`src/rtl/game_state_ctrl.sv`:
```
// Game flow controller: IDLE -> READY -> PLAY -> OVER, with BCD score,
// high score tracking, object-clear pulse and attract-mode blink.
module game_state_ctrl #(
    parameter int unsigned READY_TICKS     = 60,
    parameter int unsigned OVER_HOLD_TICKS = 120
) (
    input  logic        clk,
    input  logic        reset,
    input  logic        tick,
    input  logic        start,
    input  logic        hit,
    input  logic        pipe_pass,
    output logic [1:0]  state,
    output logic        run,
    output logic        clear_obj,
    output logic [15:0] score,
    output logic [15:0] hiscore,
    output logic        game_over,
    output logic        blink
);

    typedef enum logic [1:0] {
        IDLE  = 2'd0,
        READY = 2'd1,
        PLAY  = 2'd2,
        OVER  = 2'd3
    } state_t;

    localparam logic [9:0] READY_LAST = 10'(READY_TICKS - 1);
    localparam logic [9:0] HOLD_LAST  = 10'(OVER_HOLD_TICKS);

    state_t      cur, nxt;
    logic        start_q;
    logic        start_rise;
    logic        go_ready;
    logic [9:0]  cnt;
    logic [4:0]  blink_cnt;
    logic [15:0] score_nxt;

    // Saturating 4-digit BCD increment: 9999 stays 9999.
    function automatic logic [15:0] bcd_inc(input logic [15:0] v);
        logic [15:0] r;
        logic        carry;
        r     = v;
        carry = 1'b1;
        if (v != 16'h9999) begin
            for (int unsigned i = 0; i < 4; i++) begin
                if (carry) begin
                    if (v[4*i +: 4] == 4'd9) begin
                        r[4*i +: 4] = 4'd0;
                    end else begin
                        r[4*i +: 4] = v[4*i +: 4] + 4'd1;
                        carry       = 1'b0;
                    end
                end
            end
        end
        return r;
    endfunction

    assign start_rise = start & ~start_q;

    // Next-state decode; go_ready marks every entry into READY.
    always_comb begin
        nxt      = cur;
        go_ready = 1'b0;
        case (cur)
            IDLE: begin
                if (start_rise) begin
                    nxt      = READY;
                    go_ready = 1'b1;
                end
            end
            READY: begin
                if (tick && cnt == READY_LAST) nxt = PLAY;
            end
            PLAY: begin
                if (hit) nxt = OVER;
            end
            OVER: begin
                if (start_rise && cnt == HOLD_LAST) begin
                    nxt      = READY;
                    go_ready = 1'b1;
                end
            end
        endcase
    end

    // Score after this clk: cleared on a new game, bumped by pipe_pass in PLAY.
    always_comb begin
        score_nxt = score;
        if (go_ready) begin
            score_nxt = '0;
        end else if (cur == PLAY && pipe_pass) begin
            score_nxt = bcd_inc(score);
        end
    end

    // State register.
    always_ff @(posedge clk) begin
        if (reset) cur <= IDLE;
        else       cur <= nxt;
    end

    // Registered outputs, counters and start edge detector.
    always_ff @(posedge clk) begin
        if (reset) begin
            start_q   <= 1'b1;
            score     <= '0;
            hiscore   <= '0;
            clear_obj <= 1'b0;
            run       <= 1'b0;
            game_over <= 1'b0;
            cnt       <= '0;
            blink_cnt <= '0;
        end else begin
            start_q   <= start;
            score     <= score_nxt;
            clear_obj <= go_ready;
            run       <= (nxt == PLAY);
            game_over <= (nxt == OVER);
            // Compare against the post-increment score so a same-clk pipe_pass counts.
            if (cur == PLAY && nxt == OVER && score_nxt > hiscore) hiscore <= score_nxt;

            if (nxt != cur) begin
                cnt <= '0;
            end else if (tick) begin
                if (cur == READY) cnt <= cnt + 10'd1;
                else if (cur == OVER && cnt < HOLD_LAST) cnt <= cnt + 10'd1;
            end

            if (nxt != cur) begin
                blink_cnt <= '0;
            end else if (tick && (cur == IDLE || cur == OVER)) begin
                blink_cnt <= blink_cnt + 5'd1;
            end
        end
    end

    assign state = cur;
    assign blink = blink_cnt[4];

endmodule

```
`config.mk`:
```
export PLATFORM = ihp-sg13g2
export DESIGN_NAME = game_state_ctrl
export DESIGN_NICKNAME = d
export VERILOG_FILES = /design/src/rtl/game_state_ctrl.sv
export SDC_FILE = /design/constraint.sdc
export NUM_CORES = 1
export LEC_CHECK = 0
export BUFFER_PORTS_ARGS = -buffer_cell sg13g2_buf_2
export CAP_MARGIN = 10
export CORE_MARGIN = 20
export CORE_UTILIZATION = 40
export CTS_BUF_LIST = sg13g2_buf_8 sg13g2_buf_16
export CTS_CLUSTER_DIAMETER = 120
export DETAILED_ROUTE_END_ITERATION = 10
export PLACE_DENSITY = 0.67
export SYNTH_ARGS = -nofsm -noshare
export SYNTH_HDL_FRONTEND = slang
export SYNTH_SLANG_ARGS = --single-unit
```
`constraint.sdc`:
```
create_clock -name clk -period 2.2 [get_ports clk]
set_input_delay 0.44 -clock clk [delete_from_list [all_inputs] [get_ports clk]]
set_output_delay 0.44 -clock clk [all_outputs]
set_load 0.03 [all_outputs]
```
---- Yosys cells after proc, flatten, opt, wreduce, memory -nomap -nowiden ----
Index checks and enable logic that the tools add are counted.
storage, ports and cells
  register bits after elaboration ......... 53
  input port bits ......................... 6
  output and inout bits ................... 38
  word-level logic and storage cells ...... 78
operators by class
  $add $sub $neg .......................... 6
  $lt $le $gt $ge ......................... 2
  equal/unequal tests ..................... 13
  multiplexer cells ....................... 34
  bitwise logic cells ..................... 2
  reduce and logical (&&, ||, !) cells .... 12
operators with widths
  kind                                                  count
  2-to-1 mux 16 bit                                     3
  2-to-1 mux 4 bit                                      7
  2-to-1 mux 10 bit                                     2
  adder 4 x 1 -> 4 bit (second input constant)          4
  == test 4 bit (second input constant)                 4
  > comparator 16 bit                                   1
  2-to-1 mux 1 bit                                      16
  != test 16 bit (second input constant)                1
  adder 10 x 1 -> 10 bit (second input constant)        1
  == test 10 x 6 -> 1 bit (second input constant)       1
  == test 10 x 7 -> 1 bit (second input constant)       1
  < comparator 10 x 7 -> 1 bit (second input constant)  1
  == test 2 bit (second input constant)                 4
  2-to-1 mux 2 bit                                      4
  case mux 2 bit (4 select lines)                       1
  logical AND 1 bit                                     7
  adder 5 x 1 -> 5 bit (second input constant)          1
  == test 2 x 1 -> 1 bit (second input constant)        1
  logical NOT 2 bit                                     1
  != test 2 bit                                         1
  case mux 1 bit (2 select lines)                       1
  AND reduction 2 bit                                   1
  nonzero test 2 bit                                    1
  OR reduction 2 bit                                    1
  3 further kinds                                       3

---- Logic depth before layout (Yosys ltp) ----
Gate-level depths: netlist (run 1).
  depth in word-level cells ............... 20
  gate-level depth with buffers ........... 15
  gate-level depth less buffers ........... 10

---- Least setup slack after synthesis (run 1) ----
No wires, ideal clock.
  kind .................................... in2reg
  from .................................... input pipe_pass
  to ...................................... register hiscore[7]
  library setup time ...................... 0.122 ns
  data arrival time ....................... 2.089 ns
  data required time ...................... 2.078 ns
  setup slack ............................. -0.011 ns
  stages on the path ...................... 13
  path buffers ............................ 3
  cells stage by stage .................... nand3b_1 nor3_1 buf_2 nand4_1 xor2_1 mux4_1 a21oi_1 or4_2 a21oi_2 o21ai_1 buf_8 buf_16 mux2_1
between the ends
  word-level cells in the longest chain between the ends .. 5
RTL lines
  item                   RTL line  source
  from (decl)            12        input logic pipe_pass,
  logical AND 1 bit (*)  94        end else if (cur == PLAY && pipe_pass) begin
  2-to-1 mux 16 bit (*)  94
  2-to-1 mux 16 bit (*)  92        if (go_ready) begin
  > comparator 16 bit    123       if (cur == PLAY && nxt == OVER && score_nxt > hiscore) hiscore <= score_nxt;
  logical AND 1 bit      123
  to (signal assigned)   123
  to (decl)              17        output logic [15:0] hiscore,
Every way passes the cells marked *; elsewhere a longest branch is shown, timed or not.
A chain may end at the register's enable or synchronous reset.

---- Worst setup path in the final report (run 1) ----
  from .................................... input pipe_pass
  to ...................................... register hiscore[3]
The elaborated chain is that of the path after synthesis.

==> summary.txt, run 1 <==
Status
  • Outcome: finished with violations
  • Failing checks: negative setup slack

STA
  • Max-fanout violation count: 0
  • Maximum clock frequency: 454.0 MHz
  • Clk_skew: approximately 0.0058 ns
  • RSZ-0062 raised after global routing: yes
  • Post-route minimum period: 2.202 ns
  • Setup ws final: -0.002469 ns
  • Least-Margin Pin Slew: ~0.28 ns
  • Endpoints failing setup: 1
  • Headroom to the max-slew limit: about nine tenths
  • Final Hold Violating Endpoints: 0
  • Min Hold Slack: 0.3244 ns
  • Fin crit share: 100.1%
  • Max Slew Vio Count: 0

Yosys
  • Syn Area/Cell: 15.20 sq um
  • Area share of the largest cell type after synthesis: a little under two fifths
  • Most common cell in the synthesized netlist: nor2_1
  • Most frequent cells after synthesis: nor2_1 (68), dfrbpq_1 (53), nand2_1 (27)
  • Post-synth cell types: 43
  • Main combinational cell family by area after synthesis: simple AND/OR/NAND/NOR gates
  • Ys flop type: dfrbpq_1
  • Compound-gate portion of the synthesized area: a little over a tenth
  • Synth Cell Area: 6947 sq um
  • Synth area leader: dfrbpq_1
  • Mux cell area share after synthesis: about 5.5%
  • Largest cells by area after synthesis: dfrbpq_1 (37%), nor2_1 (7.1%), mux2_1 (4.7%), buf_8 (3.1%), nor2b_1 (2.9%)
  • XOR/XNOR Fraction of Synth Area: 5.015%
  • Synth Register Bits: 53
  • Cells after synthesis: roughly 460
  • Yosys warns: 1
  • Simple-Gate Fraction of Synth Area: about a third
  • Seq/Total Area, Yosys: between 30% and 40%

Die
  • Ports: 44
  • Die height: ~170 um
  • N_taps: 0
  • Core Rows: 34
  • Chip width: 171.8 um
  • Starting Density: approximately two fifths
  • CORE AREA: between 15000 and 20000 sq um
  • DIE AREA: between 20000 and 30000 sq um

Setup path
  • CP max-delay cell: mux4_1
  • Crit path top cell by count: buf_8
  • Worst endpoint required time: 2.26 ns
  • R2r endpoint: hiscore[3]
  • Crit Path Max Fanout: 8
  • Crit path launch type: primary input
  • Cells along the critical path: buf_8 > nand3b_1 > buf_4 > nor3_2 > nand4_1 > xor2_1 > mux4_1 > a21oi_1 > or4_2 > a21oi_2 > o21ai_1 > buf_2 > buf_8 > mux2_1
  • Setup CP Type: primary input to register
  • R2r setup slk: -0.002 ns
  • Crit path DAT: about 2.3 ns
  • Reg2Reg Depth: 13
  • CP endpoint kind: register
  • Crit Reg-Reg Startpoint: score[11]
  • Slowest stage delay, CP: around 0.28 ns

Cells and area
  • Ant. Diodes: 0
  • Final core utilization: between 40% and 50%
  • Area Overhead vs Synth: 19.43%
  • Share of cells above drive strength 1: a little over an eighth
  • Nets: about 650

Power and ir drop
  • Net switching power: roughly 280 uW
  • Max rail drop VDD: 4.076 mV
  • Design Power: approximately 1900 uW
  • LEAKAGE: 0.5670 uW
  • Switch share: between 10 and 15%
  • Register share of total power: 68.4%
  • Gate power share: ~3.1%
  • Clock power share: 28.5%
  • Internal Power: 1636 uW
  • Pwr dens: between 200 and 250 nW/um^2

GRT
  • Total GRT Usage: under 10%
  • Initial antenna violation count: 0
  • Vias in the first global route: approximately 3700
  • Largest net degree at the start of global routing: 9
  • First-pass GRT wire length: around 23000 um
  • Grt ovf: 0

CTS
  • Clk Tree Root Cell: buf_8
  • CTS Buffer Depth: 2
  • Htree depth: 3
  • Num CTS Buffers: 9
  • CTS tree: built
  • Worst-skew pair later-pin latency: 0.18 ns
  • Clock transition at path regs: 0.03 ns
  • Clock sinks: 53

Placed design
  • Pre-CTS WS: -0.2472 ns
  • GPL Wtd Cong: 0.4995
  • PortBufs: 43
  • Post-DP HPWL: about 12000 um

Hold path
  • Worst hold path type: register to register
  • Hold depth: 2
  • Hold wc startpoint: blink_cnt[3]
  • Hold endpoint: blink_cnt[3]

Detailed routing
  • Metal3 wire length: about 6400 um
  • Vias per inst: around 5.9
  • Final wirelength: approximately 15000 um
  • Via Count: 3774
  • WL Metal4: ~660 um
  • DRC: 0
  • Avg WL per Cell: approximately 23 um
  • Metal2 wire length: 7631 um
  • DR pass1 iterations: 4
  • DRT iter0 DRCs: 195
  • Post-route ant nets: 0

Run
  • Max-cap check violation count: 0
[flip-flops by register name, summed over array words and instances (netlist names)]
register   flops
clear_obj      1
hiscore       16
game_over      1
state          2
start_q        1
blink_cnt      5
cnt           10
run            1
score         16
[cell families after synthesis]
family          count (synthesis)
buf+inv                        55
flops                          53
other cells                     1
mux                            20
compound gates                 70
simple gates                  234
xor+xnor                       24
[how the worst max path moves through the flow]
stage              start          to  slack, ns  cells past startpoint
2_1_floorplan  pipe_pass  hiscore[7]      -0.01                     12
3_3_place_gp   pipe_pass  hiscore[2]      -0.22                     14
3_5_place_dp   pipe_pass  hiscore[3]      -0.25                     14
4_1_cts        pipe_pass  hiscore[3]      0.005                     16
5_1_grt        score[11]  hiscore[3]      -0.11                     12
6_report       pipe_pass  hiscore[3]     -0.002                     14
[final cells by class]
class,count,area [sq um]
inverters,22,121.6
flip-flops and latches,53,2596
repair buffers,152,1288
clock inverters,3,16.33
tie cells,53,384.7
clock buffers,9,212.3
multi-input cells,348,3678
fillers,1032,8606
[power by group through the flow]
stage	Sequential [uW]	Clock, uW	Combinational [uW]
floorplan	1330	0	43.8
global placement	1330	0	56.5
detailed placement	1330	0	57.5
CTS	1310	561	57.8
global route	1310	591	68.0
finish	1310	547	60.2
[stage by stage]
step | area [sq um] | TNS [ns] | instances
final | 8297 | -0.002469 | 640
after global routing | 8297 | -1.568 | 640
after CTS | 8263 | 0 | 638
after detailed placement | 8023 | -3.835 | 625
after global placement | 8023 | -3.464 | 625
after floorplan | 7332 | -0.09851 | 509
[worst max-delay path: cells and delay by family]
family                 cells  cell delay [ns]
AO/OA/AOI/OAI              3             0.24
XOR/XNOR                   1             0.20
buffers and inverters      4             0.37
multiplexers               2             0.44
AND/OR/NAND/NOR            4             0.57
[routing by layer]
layer	GRT usage [%]	share of wire [%]	vias up
Metal1	-	-	1938
Metal2	17.42	52	1710
Metal3	10.77	44	126
Metal4	0.09382	4.5	0
Metal5	0	0	-
[timing repair]
action / in CTS / in global routing
pin swaps: 1 / 1
resized for setup: 1 / 2
setup buffers: 1 / 2
hold buffers: 0 / 0
setup endpoints to repair: 16 / 16
[placed cells by master (no fill, tap or decap), types with 2 or more instances in the layout]
cell,count
buf_1,96
nor2_1,68
dfrbpq_1,53
tiehi,53
buf_2,49
nand2_1,27
inv_1,24
nor2b_1,22
o21ai_1,21
nand3_1,20
a21oi_1,19
mux2_1,18
nand4_1,16
buf_8,14
xnor2_1,12
xor2_1,12
nand2b_1,11
nor3_1,11
a221oi_1,11
a21o_1,10
nor4_1,9
or2_1,7
nand3b_1,7
and2_1,7
or4_1,6
a22oi_1,6
and3_1,4
nor4_2,3
a21oi_2,3
or2_2,2
nor3_2,2
nand2b_2,2
and4_1,2
or3_1,2
or4_2,2
buf_4,2
Note: power is estimated with default switching activity, not from simulation.
==> run 2: changes to the inputs <==
--- a/config.mk
+++ b/config.mk
@@ -10,9 +10,9 @@
 export CORE_MARGIN = 20
 export CORE_UTILIZATION = 40
 export CTS_BUF_LIST = sg13g2_buf_8 sg13g2_buf_16
-export CTS_CLUSTER_DIAMETER = 120
 export DETAILED_ROUTE_END_ITERATION = 10
 export PLACE_DENSITY = 0.67
+export RECOVER_POWER = 100
 export SYNTH_ARGS = -nofsm -noshare
 export SYNTH_HDL_FRONTEND = slang
 export SYNTH_SLANG_ARGS = --single-unit
==> constraint.sdc (replaced) <==
create_clock -name clk -period 2.2 [get_ports clk]
set_input_delay 0.55 -clock clk [delete_from_list [all_inputs] [get_ports clk]]
set_output_delay 0.55 -clock clk [all_outputs]
set_load 0.03 [all_outputs]
==> run 2 against run 1 <==
The flow still finishes with violations (negative setup slack). Combinational power is 2% higher. Sequential share of layout area is 0.23 points higher. Power hardly changed. Register-to-register slack worse by 0.06 ns. Utilization is 0.35 points lower. Clock-buffer cell count stayed put. Worst setup slack worse by 0.14 ns. Die area stayed put. Sequential power hardly changed.
==> summary.txt, run 2 (synthesized netlist as in run 1, its figures left out) <==
GRT
  • Total GRT Usage: under 10%
  • Grt ovf: 0
  • Vias in the first global route: 3716
  • Largest net degree at the start of global routing: 9
  • Initial antenna violation count: 0
  • First-pass GRT wire length: 23550 um

CTS
  • CTS Hold Bufs: 0
  • CTS Buffer Depth: 2
  • Worst-skew pair later-pin latency: approximately 0.18 ns
  • CTS tree: built
  • Clock sinks: 53
  • Htree depth: 3
  • Num CTS Buffers: 9
  • Clk Tree Root Cell: buf_8
  • Clock transition at path regs: around 0.030 ns

Detailed routing
  • Vias per inst: 5.877
  • WL Metal4: between 800 and 900 um
  • DRC: 0
  • Via Count: between 3000 and 4000
  • DR pass1 iterations: 4
  • Final wirelength: 14830 um
  • Post-route ant nets: 0
  • DRT iter0 DRCs: between 200 and 250
  • Highest metal used: Metal5
  • Metal3 wire length: about 6300 um
  • Avg WL per Cell: 23.31 um
  • Metal2 wire length: 7626 um

Die
  • Starting Density: about 40%
  • N_taps: 0
  • Die height: approximately 170 um
  • CORE AREA: 16900 sq um
  • Core Rows: 34
  • DIE AREA: ~30000 sq um
  • Ports: 44
  • Chip width: around 170 um

Placed design
  • GPL Wtd Cong: ~0.5
  • Post-DP HPWL: between 10000 and 15000 um
  • Dpl cells: just over 600
  • PortBufs: 43
  • Pre-CTS WS: -0.2810 ns

Power and ir drop
  • LEAKAGE: ~0.57 uW
  • Pwr dens: 233.1 nW/um^2
  • Max rail drop VDD: ~6.4 mV
  • Design Power: ~1900 uW

STA
  • Max Slew Vio Count: 0
  • Final Hold Violating Endpoints: 0
  • Setup ws final: -0.1464 ns
  • RSZ-0062 raised after global routing: yes
  • Post-route minimum period: 2.346 ns
  • Clk_skew: about 0.0047 ns
  • Fin crit share: 106.7%
  • Headroom to the max-slew limit: 88.56%
  • Min Hold Slack: around 0.33 ns
  • Maximum clock frequency: ~430 MHz
  • Least-Margin Pin Slew: approximately 0.29 ns
  • Endpoints failing setup: 16
  • Max-fanout violation count: 0

Cells and area
  • Final non-filler cell total: ~640
  • Nets: around 640
  • Area Overhead vs Synth: 18.57%
  • Ant. Diodes: 0
  • Final core utilization: slightly below 50%
  • FF+latch area: around 2600 sq um
  • Most frequent cells in the layout: buf_1 (125), nor2_1 (68), dfrbpq_1 (53), tiehi (53), nand2_1 (27)
  • Regs by FF count: hiscore: 16 flops, score: 16 flops, cnt: 10 flops
  • Commonest non-fill, non-tap cell in the layout: buf_1
  • Multi-input gate area: 3689 sq um
  • Share of cells above drive strength 1: under 10%
  • Fillcell total: about 1100

Setup path
  • CP endpoint kind: register
  • Worst endpoint required time: ~2.3 ns
  • Setup CP Type: primary input to register
  • Crit path launch type: primary input
  • Crit Path Max Fanout: 8
  • Crit path DAT: 2.40 ns

Run
  • Max-cap check violation count: 0

Hold path
  • Worst hold path type: register to register

Status
  • Failing checks: negative setup slack
  • Outcome: finished with violations
==> run 2: worst paths after layout <==
kind	startpoint	endpoint	slack, ns	cells past startpoint
max	pipe_pass	hiscore[11]	-0.15	18
min	blink_cnt[3]	blink_cnt[3]	0.33	2
max reg2reg	score[11]	hiscore[11]	-0.06	14
min reg2reg	blink_cnt[3]	blink_cnt[3]	0.33	2
==> run 2: per-stage QoR <==
| step | TNS [ns] | cell area, sq um |
|---|---|---|
| 2_1_floorplan | -1.492 | 7332 |
| 3_3_place_gp | -4.097 | 7936 |
| 3_5_place_dp | -4.393 | 7936 |
| 4_1_cts | -1.239 | 8230 |
| 5_1_grt | -3.805 | 8237 |
| 6_report | -1.987 | 8237 |
==> run 2: layer usage <==
| metal | GRT usage, % | up-vias |
|---|---|---|
| Metal5 | 0 | - |
| Metal4 | 0.2971 | 3 |
| Metal3 | 10.71 | 145 |
| Metal2 | 17.83 | 1654 |
| Metal1 | - | 1936 |
==> run 2: worst max-delay path: stages <==
cell      delay [ns]
buf_16          0.05
nand3b_1        0.08
buf_4           0.10
buf_1           0.07
nor4_2          0.13
buf_2           0.13
buf_2           0.07
buf_1           0.07
mux2_2          0.11
a221oi_1        0.07
a221oi_1        0.11
a21oi_1         0.08
a221oi_1        0.18
a21oi_2         0.09
o21ai_1         0.15
buf_2           0.12
buf_8           0.09
mux2_1          0.16
==> run 2: power by group <==
part | switching, uW | internal (uW)
combinational | 40.7 | 21.0
sequential | 2.65 | 1310
clock | 240 | 305
==> run 2: timing repair <==
| item | 4_1_cts | 5_1_grt |
|---|---|---|
| setup buffers | 6 | 4 |
| hold endpoints to repair | 0 | 0 |
| gates resized for setup | 3 | 5 |
| setup endpoints to repair | 16 | 16 |
| pin swaps | 9 | 8 |
==> run 2: cell type report <==
cell class	instances	share of cell area, %
clock inverter	3	0.1982
timing repair buffer	148	14.78
tie	53	4.670
clock buffer	9	2.577
inverter	22	1.476
multi-input combinational	348	44.78
sequential	53	31.52
==> run 3: changes to the inputs <==
--- a/config.mk
+++ b/config.mk
@@ -11,7 +11,7 @@
 export CORE_UTILIZATION = 40
 export CTS_BUF_LIST = sg13g2_buf_8 sg13g2_buf_16
 export DETAILED_ROUTE_END_ITERATION = 10
-export PLACE_DENSITY = 0.67
+export PLACE_DENSITY = 0.61
 export RECOVER_POWER = 100
 export SYNTH_ARGS = -nofsm -noshare
 export SYNTH_HDL_FRONTEND = slang
==> run 3 against run 2 <==
The run still ends with negative setup slack unresolved. Sequential cell count stayed put. Routed wire length grew 1.1%. Critical path type unchanged. Critical path depth fell by 3. Non-clock buffer count up 10. Via count grew 0.43%. Maximum frequency shrank 0.36%. Hold slack improved by 0.0017 ns. Clock-buffer cell count stayed put. Sequential share of layout area down 0.77 points. Design area increased by 2.5%. Clock skew is essentially flat. Global-route usage increased by 0.099 points. Highest routed layer unchanged.
==> summary.txt, run 3 (synthesized netlist as in run 1, its figures left out) <==
Die
  • Core Rows: 34
  • CORE AREA: 16900 sq um
  • Starting Density: 41.10%
  • DIE AREA: roughly 30000 sq um
  • Chip width: between 150 and 200 um
  • N_taps: 0
  • Die height: between 150 and 200 um
  • Ports: 44

CTS
  • Num CTS Buffers: 9
  • Htree depth: 3
  • Clock sinks: 53
  • Clk Tree Root Cell: buf_8
  • CTS Hold Bufs: 0
  • Clock transition at path regs: 0.03 ns
  • Worst-skew pair later-pin latency: approximately 0.18 ns
  • CTS Buffer Depth: 2
  • CTS tree: built

STA
  • Clk_skew: between 0.005 and 0.006 ns
  • Setup ws final: -0.1550 ns
  • Max Slew Vio Count: 0
  • Post-route minimum period: approximately 2.4 ns
  • Maximum clock frequency: between 400 and 500 MHz
  • Final Hold Violating Endpoints: 0
  • Least-Margin Pin Slew: between 0.3 and 0.4 ns
  • Max-fanout violation count: 0
  • Headroom to the max-slew limit: 87.42%
  • Min Hold Slack: roughly 0.33 ns
  • Endpoints failing setup: 16
  • Fin crit share: 107.0%
  • RSZ-0062 raised after global routing: yes

Setup path
  • Crit path DAT: about 2.4 ns
  • Worst endpoint required time: 2.26 ns
  • Crit Reg-Reg Startpoint: score[11]
  • CP endpoint kind: register
  • R2r endpoint: hiscore[5]
  • CP startpoint: pipe_pass
  • Crit Path Max Fanout: 7
  • Crit path launch type: primary input
  • R2r setup slk: 0 ns
  • Setup CP Type: primary input to register
  • Reg2Reg Depth: 12

GRT
  • Total GRT Usage: about 7%
  • Initial antenna violation count: 0
  • Largest net degree at the start of global routing: 9
  • Vias in the first global route: 3691
  • Grt ovf: 0
  • First-pass GRT wire length: about 24000 um

Cells and area
  • Final Cell Area: between 8000 and 9000 sq um
  • Commonest non-fill, non-tap cell in the layout: buf_1
  • Regs by FF count: hiscore: 16 flops, score: 16 flops, cnt: 10 flops
  • Nets: about 650
  • Most frequent cells in the layout: buf_1 (114), nor2_1 (68), dfrbpq_1 (53), tiehi (53), buf_2 (30)
  • Area Overhead vs Synth: 21.55%
  • Ant. Diodes: 0
  • Share of cells above drive strength 1: a little under an eighth

Detailed routing
  • Avg WL per Cell: 23.21 um
  • Via Count: between 3000 and 4000
  • DR pass1 iterations: 5
  • Final wirelength: between 10000 and 15000 um
  • Vias per inst: 5.811
  • Post-route ant nets: 0
  • DRT iter0 DRCs: between 150 and 200
  • DRC: 0

Power and ir drop
  • Design Power: about 1900 uW
  • Pwr dens: around 230 nW/um^2
  • LEAKAGE: 0.5592 uW
  • Max rail drop VDD: around 4.3 mV

Hold path
  • Hold wc startpoint: blink_cnt[1]
  • Hold depth: 2
  • Hold endpoint: blink_cnt[1]
  • Worst hold path type: register to register

Status
  • Outcome: finished with violations
  • Failing checks: negative setup slack

Placed design
  • PortBufs: 43
  • Post-DP Area: roughly 8000 sq um
  • GPL Wtd Cong: a little under 0.5
  • Pre-CTS WS: -0.3942 ns
  • Post-DP HPWL: about 12000 um

Run
  • Max-cap check violation count: 0
run 3: metal layers:
metal | wire length, um | vias to the layer above | global-route usage (%)
Metal1 | - | 1959 | -
Metal2 | 7721 | 1672 | 18.00
Metal3 | 6568 | 119 | 10.97
Metal4 | 655 | 4 | 0.2346
Metal5 | 48 | - | 0
run 3: worst max path at each step:
| stage | end | depth (start not counted) |
|---|---|---|
| after global placement | hiscore[2] | 14 |
| final | hiscore[5] | 15 |
| after CTS | hiscore[5] | 17 |
| after detailed placement | hiscore[5] | 14 |
| after floorplan | hiscore[7] | 12 |
| after global routing | hiscore[5] | 16 |
run 3: critical path, cell delays in order:
cell,delay (ns)
buf_16,0.05
nand3b_1,0.08
buf_4,0.11
nor3_2,0.16
buf_1,0.11
nand4_1,0.16
xor2_1,0.20
mux4_1,0.28
a21oi_2,0.08
or4_2,0.11
a21oi_2,0.03
o21ai_1,0.09
buf_2,0.14
buf_8,0.11
mux2_1,0.16
run 3: where the power goes:
group          switching, uW  total [uW]  internal, uW
Clock                    255         562           306
Sequential              3.05        1310          1310
Combinational           40.3        63.0          22.6
run 3: per-stage QoR:
stage	instances	util [%]	setup TNS, ns
final	646	49.96	-2.297
after global routing	646	49.96	-4.064
after CTS	639	49.54	-1.433
after detailed placement	621	47.31	-6.103
after global placement	621	47.31	-5.759
after floorplan	509	-	-1.492
run 3: repair_timing:
item	4_1_cts	5_1_grt
endpoints found under the setup margin	16	16
resized for setup	11	7
pin swaps	10	16
setup buffers	6	8
run 3: final cells by class:
class	instances	area, sq um
Timing Repair Buffer	158	1406
Inverter	22	121.6
Sequential cell	53	2596
Tie cell	53	384.7
Clock buffer	9	212.3
Multi-Input combinational cell	348	3707
Fill cell	1037	8459
Clock inverter	3	16.33
